## src/rtl/game_pkg.sv

```systemverilog
// Shared state encoding, widths and default timing for the game sequencer.
package game_pkg;

   typedef enum logic [1:0] {
      ST_IDLE  = 2'd0,
      ST_PLAY  = 2'd1,
      ST_CRASH = 2'd2,
      ST_OVER  = 2'd3
   } game_state_e;

   localparam int SPEED_W            = 3;
   localparam int DEF_LIVES          = 3;
   localparam int DEF_CRASH_FRAMES   = 120;
   localparam int DEF_SPEEDUP_FRAMES = 600;

   function automatic int cnt_width(input int terminal);
      return (terminal > 1) ? $clog2(terminal) : 1;
   endfunction

endpackage

```

## src/rtl/frame_counter.sv

```systemverilog
// Frame-rate counter: counts enabled cycles 0..TERMINAL-1, wraps, and pulses
// o_term in the cycle that wraps. Synchronous clear beats enable.
module frame_counter
   import game_pkg::*;
#(
   parameter int TERMINAL = 4,
   parameter int WIDTH    = cnt_width(TERMINAL)
) (
   input  logic             clk,
   input  logic             reset,
   input  logic             i_en,
   input  logic             i_clr,
   output logic [WIDTH-1:0] o_count,
   output logic             o_term
);

   logic [WIDTH-1:0] r_count;
   logic             w_at_last;

   assign w_at_last = (r_count == WIDTH'(TERMINAL - 1));
   assign o_term    = i_en & ~i_clr & w_at_last;
   assign o_count   = r_count;

   // NOTE: state registers use non-blocking assignment so every flop samples pre-edge values.
   always_ff @(posedge clk or posedge reset) begin
      if (reset)
         r_count <= '0;
      else if (i_clr)
         r_count <= '0;
      else if (i_en)
         r_count <= w_at_last ? '0 : r_count + WIDTH'(1);
   end

endmodule

```

## src/rtl/game_ctrl.sv

```systemverilog
// Game sequencer: IDLE -> PLAY -> CRASH -> PLAY/OVER, with score, lives,
// speed level, car blink and a respawn pulse for the display datapath.
module game_ctrl
   import game_pkg::*;
#(
   parameter int SCORE_WIDTH    = 16,
   parameter int LIVES          = DEF_LIVES,
   parameter int CRASH_FRAMES   = DEF_CRASH_FRAMES,
   parameter int SPEEDUP_FRAMES = DEF_SPEEDUP_FRAMES,
   parameter int MAX_SPEED      = 7,
   parameter int BLINK_BIT      = 3
) (
   input  logic                   clk,
   input  logic                   reset,
   input  logic                   frame_end,
   input  logic                   start_btn,
   input  logic                   collide,
   output logic                   run,
   output logic [SPEED_W-1:0]     speed,
   output logic [SCORE_WIDTH-1:0] score,
   output logic [1:0]             lives,
   output logic [1:0]             state,
   output logic                   car_visible,
   output logic                   respawn
);

   localparam int                     SPD_CW     = cnt_width(SPEEDUP_FRAMES);
   localparam int                     CRS_CW     = cnt_width(CRASH_FRAMES);
   localparam logic [SPEED_W-1:0]     SPEED_MAX  = SPEED_W'(MAX_SPEED);
   localparam logic [SPEED_W-1:0]     SPEED_MIN  = SPEED_W'(1);
   localparam logic [1:0]             LIVES_INIT = 2'(LIVES);
   localparam logic [SCORE_WIDTH-1:0] SCORE_SAT  = '1;

   game_state_e            r_state, w_state_nxt;
   logic                   r_run, w_run_nxt;
   logic [SPEED_W-1:0]     r_speed, w_speed_nxt;
   logic [SCORE_WIDTH-1:0] r_score, w_score_nxt, w_score_add;
   logic [SCORE_WIDTH:0]   w_score_sum;
   logic [1:0]             r_lives, w_lives_nxt;
   logic                   r_car_visible, w_vis_nxt;
   logic                   r_respawn, w_resp_nxt;
   logic                   r_start_q, r_start_arm, w_start_rise;
   logic                   w_spd_en, w_spd_clr, w_spd_term;
   logic                   w_crs_en, w_crs_clr, w_crs_term;
   logic [SPD_CW-1:0]      w_spd_cnt;
   logic [CRS_CW-1:0]      w_crs_cnt;
   logic                   w_unused;

   // The arm flop keeps a button already held at reset release from reading as an edge.
   assign w_start_rise = start_btn & ~r_start_q & r_start_arm;
   assign w_spd_en     = frame_end & ~collide & (r_state == ST_PLAY);
   assign w_crs_en     = frame_end & (r_state == ST_CRASH);
   assign w_score_sum  = {1'b0, r_score} + (SCORE_WIDTH + 1)'(r_speed);
   assign w_score_add  = w_score_sum[SCORE_WIDTH] ? SCORE_SAT : w_score_sum[SCORE_WIDTH-1:0];
   assign w_unused     = ^{w_spd_cnt, w_crs_cnt};

   frame_counter #(.TERMINAL(SPEEDUP_FRAMES), .WIDTH(SPD_CW)) u_speedup_timer (
      .clk    (clk),
      .reset  (reset),
      .i_en   (w_spd_en),
      .i_clr  (w_spd_clr),
      .o_count(w_spd_cnt),
      .o_term (w_spd_term)
   );

   frame_counter #(.TERMINAL(CRASH_FRAMES), .WIDTH(CRS_CW)) u_crash_timer (
      .clk    (clk),
      .reset  (reset),
      .i_en   (w_crs_en),
      .i_clr  (w_crs_clr),
      .o_count(w_crs_cnt),
      .o_term (w_crs_term)
   );

   always_comb begin
      // NOTE: every target gets a default first so no path can infer a latch.
      w_state_nxt = r_state;
      w_speed_nxt = r_speed;
      w_score_nxt = r_score;
      w_lives_nxt = r_lives;
      w_vis_nxt   = r_car_visible;
      w_resp_nxt  = 1'b0;
      w_spd_clr   = 1'b0;
      w_crs_clr   = 1'b0;
      case (r_state)
         ST_IDLE, ST_OVER: begin
            w_vis_nxt = 1'b1;
            if (w_start_rise) begin
               w_state_nxt = ST_PLAY;
               w_score_nxt = '0;
               w_lives_nxt = LIVES_INIT;
               w_speed_nxt = SPEED_MIN;
               w_spd_clr   = 1'b1;
               w_resp_nxt  = 1'b1;
            end
         end
         ST_PLAY: begin
            if (collide) begin
               w_state_nxt = ST_CRASH;
               w_lives_nxt = (r_lives != 2'd0) ? r_lives - 2'd1 : 2'd0;
               w_crs_clr   = 1'b1;
               w_vis_nxt   = 1'b1;
            end else if (frame_end) begin
               w_score_nxt = w_score_add;
               if (w_spd_term && (r_speed < SPEED_MAX))
                  w_speed_nxt = r_speed + SPEED_W'(1);
            end
         end
         ST_CRASH: begin
            if (w_crs_term) begin
               w_vis_nxt = 1'b1;
               if (r_lives == 2'd0) begin
                  w_state_nxt = ST_OVER;
               end else begin
                  w_state_nxt = ST_PLAY;
                  w_speed_nxt = SPEED_MIN;
                  w_spd_clr   = 1'b1;
                  w_resp_nxt  = 1'b1;
               end
            end else if (frame_end) begin
               // Blink follows the crash count as it stood before this frame.
               w_vis_nxt = ~w_crs_cnt[BLINK_BIT];
            end
         end
      endcase
   end

   assign w_run_nxt = (w_state_nxt == ST_PLAY);

   always_ff @(posedge clk or posedge reset) begin
      if (reset) begin
         r_state       <= ST_IDLE;
         r_run         <= 1'b0;
         r_speed       <= SPEED_MIN;
         r_score       <= '0;
         r_lives       <= LIVES_INIT;
         r_car_visible <= 1'b1;
         r_respawn     <= 1'b0;
         r_start_q     <= 1'b0;
         r_start_arm   <= 1'b0;
      end else begin
         r_state       <= w_state_nxt;
         r_run         <= w_run_nxt;
         r_speed       <= w_speed_nxt;
         r_score       <= w_score_nxt;
         r_lives       <= w_lives_nxt;
         r_car_visible <= w_vis_nxt;
         r_respawn     <= w_resp_nxt;
         r_start_q     <= start_btn;
         r_start_arm   <= 1'b1;
      end
   end

   assign run         = r_run;
   assign speed       = r_speed;
   assign score       = r_score;
   assign lives       = r_lives;
   assign state       = r_state;
   assign car_visible = r_car_visible;
   assign respawn     = r_respawn;

endmodule

```

## config.mk

```make
export PLATFORM = ihp-sg13g2
export DESIGN_NAME = game_ctrl
export DESIGN_NICKNAME = d
export VERILOG_FILES = /design/src/rtl/game_pkg.sv /design/src/rtl/frame_counter.sv /design/src/rtl/game_ctrl.sv
export SDC_FILE = /design/constraint.sdc
export NUM_CORES = 1
export LEC_CHECK = 0
export BUFFER_PORTS_ARGS = -buffer_cell sg13g2_buf_2
export CAP_MARGIN = 10
export CORE_UTILIZATION = 30
export DETAILED_ROUTE_END_ITERATION = 10
export PLACE_DENSITY_LB_ADDON = 0.1
export SLEW_MARGIN = 20
export SYNTH_ARGS = -nofsm -noshare
export SYNTH_HDL_FRONTEND = slang
export SYNTH_SLANG_ARGS = --single-unit
```

## constraint.sdc

```tcl
create_clock -name clk -period 1.2 [get_ports clk]
set_input_delay 0.12 -clock clk [delete_from_list [all_inputs] [get_ports clk]]
set_output_delay 0.12 -clock clk [all_outputs]
set_load 0.01 [all_outputs]
```

==> impl_metrics.toml, run 1 <==
[clock_tree]
clock-root-buffer = "buf_4"
cts-buffers-inserted = 9
clk_latency_ns = 0.23
cts-htree-levels = 3
numClockSinks = 45
cts_tree = "built"
path_clk_slew_ns = 0.05
clockBufferDepth = 2

[global_route]
grt_max_degree = 9
antenna_found_initial = 0
first_global_vias = 2149
grt_overflow_total = 0
grt_pass1_wl_microns = 13400
grtUsageTotal_pct = 4.90

[cells_and_area]
nets = 375
syn_to_final_growth_pct = 23.1
nFillCells = 929
drive_above_1_share_pct = 19.0
fin_area_sq_mm = 0.00532
seq_area_sq_mm = 0.00222
diodes = 0
multi_input_area_sq_mm = 0.00193
final_cells = 374

[detailed_routing]
avgViaCountPerCell = 5.64
drt_iter0_drc = 60
drc = 0
vias = 2111
firstDrtPassIters = 4
ant_nets = 0
wl_microns = 8320
post_drt_wl_per_cell_microns = 22.2

[placed_design]
port-buffer-count = 30
place_congestion = 0.474
dp_hpwl_microns = 6340
dp_slack_ns = -0.0163
dp_cells = 341
placed_cell_area_sq_mm = 0.00497

[timing]
worst_slew_pin_slew_ns = 0.227
slew_violations = 0
finalWorstPathRequiredPeriod_ns = 1.17
final_hold_viol_count = 0
final.period_utilization_pct = 97.2
rsz0062_at_grt = "yes"
max_slew_margin_pct = 90.9
finalWorstSetupSlack_ns = 0.0331
drv_fanout = 0
fmax_mhz = 857
finClkSkew_ns = 0.00875
setup_viol = 0

[power]
p_leak_nw = 557
clkPwrFrac_pct = 17.0
power_switching_uw = 877
p_seq_share_pct = 63.2
ir_drop_mv = 12.2
pwr_density_cell_mw_per_mm2 = 732
fin_total_pwr_mw = 3.89
power.internal_mw = 3.02
sw_frac_of_total_pct = 22.5
power_frac_comb_pct = 19.9

[synthesis]
syn_area_sq_mm = 0.00432
synth_top_area_share_pct = 51.0
synthCells = 262
yosysWarnings = 1
avgSynthCellArea_sq_um = 16.5
yosysSeqAreaShare_pct = 51.0
syn-num-nets = 267
synth_top_cell_by_area = "dfrbpq_1"
yosys-top-cells-area = "dfrbpq_1 51%, o21ai_1 4.4%, a21oi_1 4.2%, nor2_1 3.9%, nand3_1 3.4%"
synth_seq_cells = 45
synth_cell_types = 32

[worst_setup_path]
critPathKind = "flop to flop"
crit_arrival_ns = 1.26
crit_fanout = 7
cp.required_ns = 1.29
start_kind = "flop"
end_kind = "flop"

[floorplan]
num_rows = 31
start_util_pct = 30.9
core_area_sq_mm = 0.0140
io_pins = 31
die_h_microns = 155
die_w_microns = 155
nWellTaps = 0
die_area_sq_mm = 0.0240

[flow_run]
maxCapViolations = 0

[worst_hold_path]
worstHoldPathType = "input pin to flop"

[outcome]
status = "completed"
[layout make-up]
type	instances	share of cell area, %
sequential	45	41.7
multi-input combinational	188	36.2
timing repair buffer	106	16.8
clock buffer	12	2.86
inverter	19	1.98
clock inverter	3	0.307
tie	1	0.136
[state kept, by name, indices dropped and copies added, names as in the netlist, 2 cells and up]
register / count
state: 2
u_speedup_timer.o_count: 10
speed: 3
score: 16
lives: 2
u_crash_timer.o_count: 7
[layer usage]
layer	GRT usage (%)	vias to the layer above	routed length, microns
Metal1	-	1174	-
Metal2	12.4	929	4610
Metal4	0	0	60
Metal3	7.74	8	3650
Metal5	0	-	0
[logic make-up (layout without fill, tap and decap cells)]
logic type	count (synthesis)	in the layout	synth area share [%]
simple gates	126	126	28.5
flops	45	45	51.0
mux	1	1	0.462
xor+xnor	11	11	3.69
other cells	1	1	0.168
buf+inv	28	140	4.83
compound gates	50	50	11.3
[synthesized netlist by cell type]
cell      count
nor3_2        1
nor2b_2       1
and4_1        7
buf_16        1
dfrbpq_1     45
nand3_1      16
nand2b_2      1
nand2b_1      5
nor2_1       23
and3_1        3
mux2_2        1
a21oi_1      20
inv_1        19
nand3b_1      7
nor4_2        3
or2_1         5
or4_1         1
a21o_1        3
xor2_1        9
nor2b_1       5
buf_2         1
a221oi_1      4
nor4_1        3
buf_1         7
a22oi_1       2
xnor2_1       2
nand4_1       9
o21ai_1      21
and2_1       12
tiehi         1
nor3_1       10
nand2_1      14
[layout by cell type (no fill, tap or decap), types with 5 or more instances in the layout]
cell	n
buf_1	66
dfrbpq_1	38
buf_2	38
nor2_1	22
inv_1	21
o21ai_1	21
a21oi_1	20
nand3_1	16
nand2_1	14
and2_1	12
buf_4	11
nor3_1	9
nand4_1	9
xor2_1	9
nand3b_1	7
dfrbpq_2	7
and4_1	6
nor2b_1	5
nand2b_1	5
[stage by stage]
stage	util (%)	hold slack, ns	setup TNS (ns)
6_report	38.0	0.149	0
3_5_place_dp	35.5	0.220	-0.0361
5_1_grt	38.0	0.129	-0.217
2_1_floorplan	-	0.152	-0.0962
4_1_cts	36.9	0.142	0
3_3_place_gp	35.5	0.217	0
[critical path, stage by stage, from the launching register on]
cell	delay (ns)
dfrbpq_1	0.18
nand4_1	0.12
buf_4	0.10
or2_1	0.11
nor4_2	0.19
buf_8	0.13
nand3_1	0.07
a221oi_1	0.14
[final timing paths]
check / slack (ns) / start / endpoint / cells after the start
worst max-delay path: 0.03 / score[6]$_DFFE_PP0P_ / score[14]$_DFFE_PP0P_ / 7
worst min-delay path: 0.15 / collide / car_visible$_DFFE_PP1P_ / 3
worst max register to register: 0.03 / score[6]$_DFFE_PP0P_ / score[14]$_DFFE_PP0P_ / 7
worst min register to register: 0.31 / lives[1]$_DFFE_PP1P_ / lives[1]$_DFFE_PP1P_ / 2
max in group asynchronous: 0.64 / reset / respawn$_DFF_PP0_ / 4
min in group asynchronous: 0.28 / reset / score[8]$_DFFE_PP0P_ / 2
[power by group through the flow]
stage	Sequential (mW)	Clock [mW]	Combinational [mW]
2_1_floorplan	2.51	0	0.480
3_3_place_gp	2.48	0	0.772
3_5_place_dp	2.49	0	0.762
4_1_cts	2.46	0.686	0.771
5_1_grt	2.48	0.753	0.885
6_report	2.46	0.660	0.773
[what timing repair did]
item,in CTS,in global routing
hold buffers,1,0
hold endpoints to repair,1,0
pin swaps,1,11
setup buffers,1,16
endpoints found under the setup margin,6,25
gates resized for setup,1,9
No activity file was read; power rests on OpenSTA's default activity.
==> run 2, diff against run 1 <==
--- a/config.mk
+++ b/config.mk
@@ -13,4 +13,5 @@
 export SLEW_MARGIN = 20
 export SYNTH_ARGS = -nofsm -noshare
 export SYNTH_HDL_FRONTEND = slang
+export SYNTH_HIERARCHICAL = 1
 export SYNTH_SLANG_ARGS = --single-unit
==> run 2 against run 1 <==
Against the previous run:
- the run now ends with negative setup slack unresolved
- clock skew about the same
- setup slack lost 0.56 ns
- power increased by 4.2%
- sequential cell count is the same
- critical endpoint is now speed[1]$_DFFE_PP0P_
- largest power group unchanged
==> impl_metrics.toml, run 2 <==
[placed_design]
place_congestion = 0.480
port-buffer-count = 30
dp_hpwl_microns = 7250
dp_cells = 390

[worst_hold_path]
worstHoldPathType = "input pin to async pin"

[power]
p_leak_nw = 541
ir_drop_mv = 8.55
pwr_density_cell_mw_per_mm2 = 696
fin_total_pwr_mw = 4.05

[synthesis]
synth_seq_cells = 45
avgSynthCellArea_sq_um = 16.4
yosysSeqAreaShare_pct = 49.4
synth_cell_types = 35
syn_area_sq_mm = 0.00447
yosys-top-cells-area = "dfrbpq_1 49%, nor2_1 5.5%, nor3_1 4.3%, a21oi_1 3.9%, nand3_1 2.8%"
synth_top_area_share_pct = 49.4
synthTopCellsByCount = "45 x dfrbpq_1, 34 x nor2_1, 21 x nor3_1"
synthFlopType = "dfrbpq_1"
synth_top_cell_by_area = "dfrbpq_1"
yosysWarnings = 5
yosysMostFrequentCell = "dfrbpq_1"
synthCells = 273
syn-num-nets = 278

[global_route]
first_global_vias = 2558
antenna_found_initial = 0
grt_max_degree = 9
grt_overflow_total = 0
grtUsageTotal_pct = 5.63
grt_pass1_wl_microns = 15700

[floorplan]
start_util_pct = 31.4
nWellTaps = 0
io_pins = 31
die_w_microns = 157
die_h_microns = 157
core_area_sq_mm = 0.0142
num_rows = 31
die_area_sq_mm = 0.0247

[timing]
worst_slew_pin_slew_ns = 0.215
slew_violations = 0
final_hold_viol_count = 0
max_slew_margin_pct = 91.4
finalWorstPathRequiredPeriod_ns = 1.73
final.period_utilization_pct = 144
finClkSkew_ns = 0.00872
drv_fanout = 0
tns_ns = -7.11
fmax_mhz = 578
setup_viol = 30
finalWorstSetupSlack_ns = -0.531
rsz0062_at_grt = "yes"

[outcome]
status = "complete, but fails checks"
violations = "negative setup slack"

[detailed_routing]
wl_microns = 9550
vias = 2370
post_drt_wl_per_cell_microns = 22.7
avgViaCountPerCell = 5.64
ant_nets = 0
drc = 0
firstDrtPassIters = 4
drt_iter0_drc = 75

[clock_tree]
cts-buffers-inserted = 9
cts_tree = "built"
clockBufferDepth = 2
clock-root-buffer = "buf_4"
numClockSinks = 45
cts-htree-levels = 3
path_clk_slew_ns = 0.05
clk_latency_ns = 0.24

[worst_setup_path]
start_kind = "flop"
crit_fanout = 4
critPathKind = "flop to flop"
path_cells = "inv_4, nor2_2, and2_2, nand4_1, nor4_2, inv_1, o21ai_1, a21oi_2, a21oi_2, nor3_2, nand3b_1, nor3_2, o21ai_1, a21o_1, mux2_1"
critPathSlowestCell = "dfrbpq_2"
path_delay_family = "simple AND/OR/NAND/NOR gates"
crit_buf_inv = 2
crit_arrival_ns = 1.85
cp.required_ns = 1.32
end_kind = "flop"
max_stage_delay_ns = 0.21

[cells_and_area]
largest_reg_flops = 16
final_common_cell = "buf_1"
diodes = 0
nFillCells = 941
final_cell_mix = "95 x buf_1, 42 x dfrbpq_1, 37 x buf_2"
drive_above_1_share_pct = 20.7
final_cells = 420
nets = 421
syn_to_final_growth_pct = 30.3

[flow_run]
maxCapViolations = 0
## run 2: cell types whose count changed after synthesis, moves of 3 or more
| cell | before | now |
|---|---|---|
| and2_1 | 12 | 9 |
| buf_1 | 7 | 1 |
| o21ai_1 | 21 | 13 |
| nor3_1 | 10 | 21 |
| nor2_1 | 23 | 34 |
| nor2b_1 | 5 | 1 |
| xnor2_1 | 2 | 7 |
| and3_1 | 3 | 6 |
## run 2: timing repair
item,CTS,global route
setup buffers,29,5
hold buffers,1,0
gates cloned,0,0
endpoints found under the hold margin,1,0
gates resized for setup,14,4
pin swaps,11,10
endpoints found under the setup margin,31,35
## run 2: final cells by class
| type | instances | area, sq um | share of cell area [%] |
|---|---|---|---|
| tie cells | 1 | 7.26 | 0.125 |
| flip-flops and latches | 45 | 2210 | 38.0 |
| clock inverters | 3 | 16.3 | 0.280 |
| repair buffers | 137 | 1140 | 19.6 |
| inverters | 19 | 109 | 1.87 |
| multi-input cells | 203 | 2190 | 37.6 |
| clock buffers | 12 | 152 | 2.62 |
## run 2: metal layers
metal   up-vias  global-route usage [%]  wire length [microns]
Metal1     1291                       -                      -
Metal2     1064                    13.8                   5050
Metal3       13                    9.19                   4400
Metal4        2                  0.0371                     89
Metal5        -                       0                      6
## run 2: power by group
part / switching (mW) / internal (mW)
Sequential: 0.0754 / 2.31
Combinational: 0.554 / 0.434
Clock: 0.366 / 0.312
Total: 0.996 / 3.06
## run 2: final timing paths
check                                              from                                endpoint  slack (ns)  cells past startpoint
worst max-delay path                 state[1]$_DFF_PP0_                    speed[1]$_DFFE_PP0P_       -0.53                     15
worst min-delay path                              reset  u_speedup_timer/o_count[2]$_DFFE_PP0P_        0.17                      2
worst max register to register       state[1]$_DFF_PP0_                    speed[1]$_DFFE_PP0P_       -0.53                     15
worst min register to register  car_visible$_DFFE_PP1P_                 car_visible$_DFFE_PP1P_        0.32                      2
max in group asynchronous                         reset                    lives[0]$_DFFE_PP1P_        0.67                      3
min in group clk                                collide                    lives[0]$_DFFE_PP1P_        0.21                      4
## run 2: worst reg2reg max path, stage delays in order, from the launching register on
cell,delay (ns)
dfrbpq_2,0.21
inv_4,0.03
nor2_2,0.06
and2_2,0.11
nand4_1,0.14
nor4_2,0.14
inv_1,0.07
o21ai_1,0.15
a21oi_2,0.11
a21oi_2,0.11
nor3_2,0.07
nand3b_1,0.07
nor3_2,0.05
o21ai_1,0.08
a21o_1,0.12
mux2_1,0.09
## run 2: logic make-up after synthesis
kind of cell | Yosys count | share of synthesized area, %
AND/OR/NAND/NOR | 148 | 32.7
flip-flops | 45 | 49.4
AO/OA/AOI/OAI | 39 | 8.57
buffers and inverters | 24 | 3.94
XOR/XNOR | 15 | 4.87
multiplexers | 1 | 0.406
other | 1 | 0.162
## run 2: metrics by stage
stage               utilization, %  hold slack, ns  worst slack (ns)  cell area (sq um)
floorplan                        -           0.152            -0.675               4530
global placement              38.3           0.220            -0.383               5450
detailed placement            38.3           0.221            -0.458               5450
CTS                           41.3           0.174            -0.470               5880
global route                  40.9           0.175            -0.702               5820
finish                        40.9           0.175            -0.531               5820
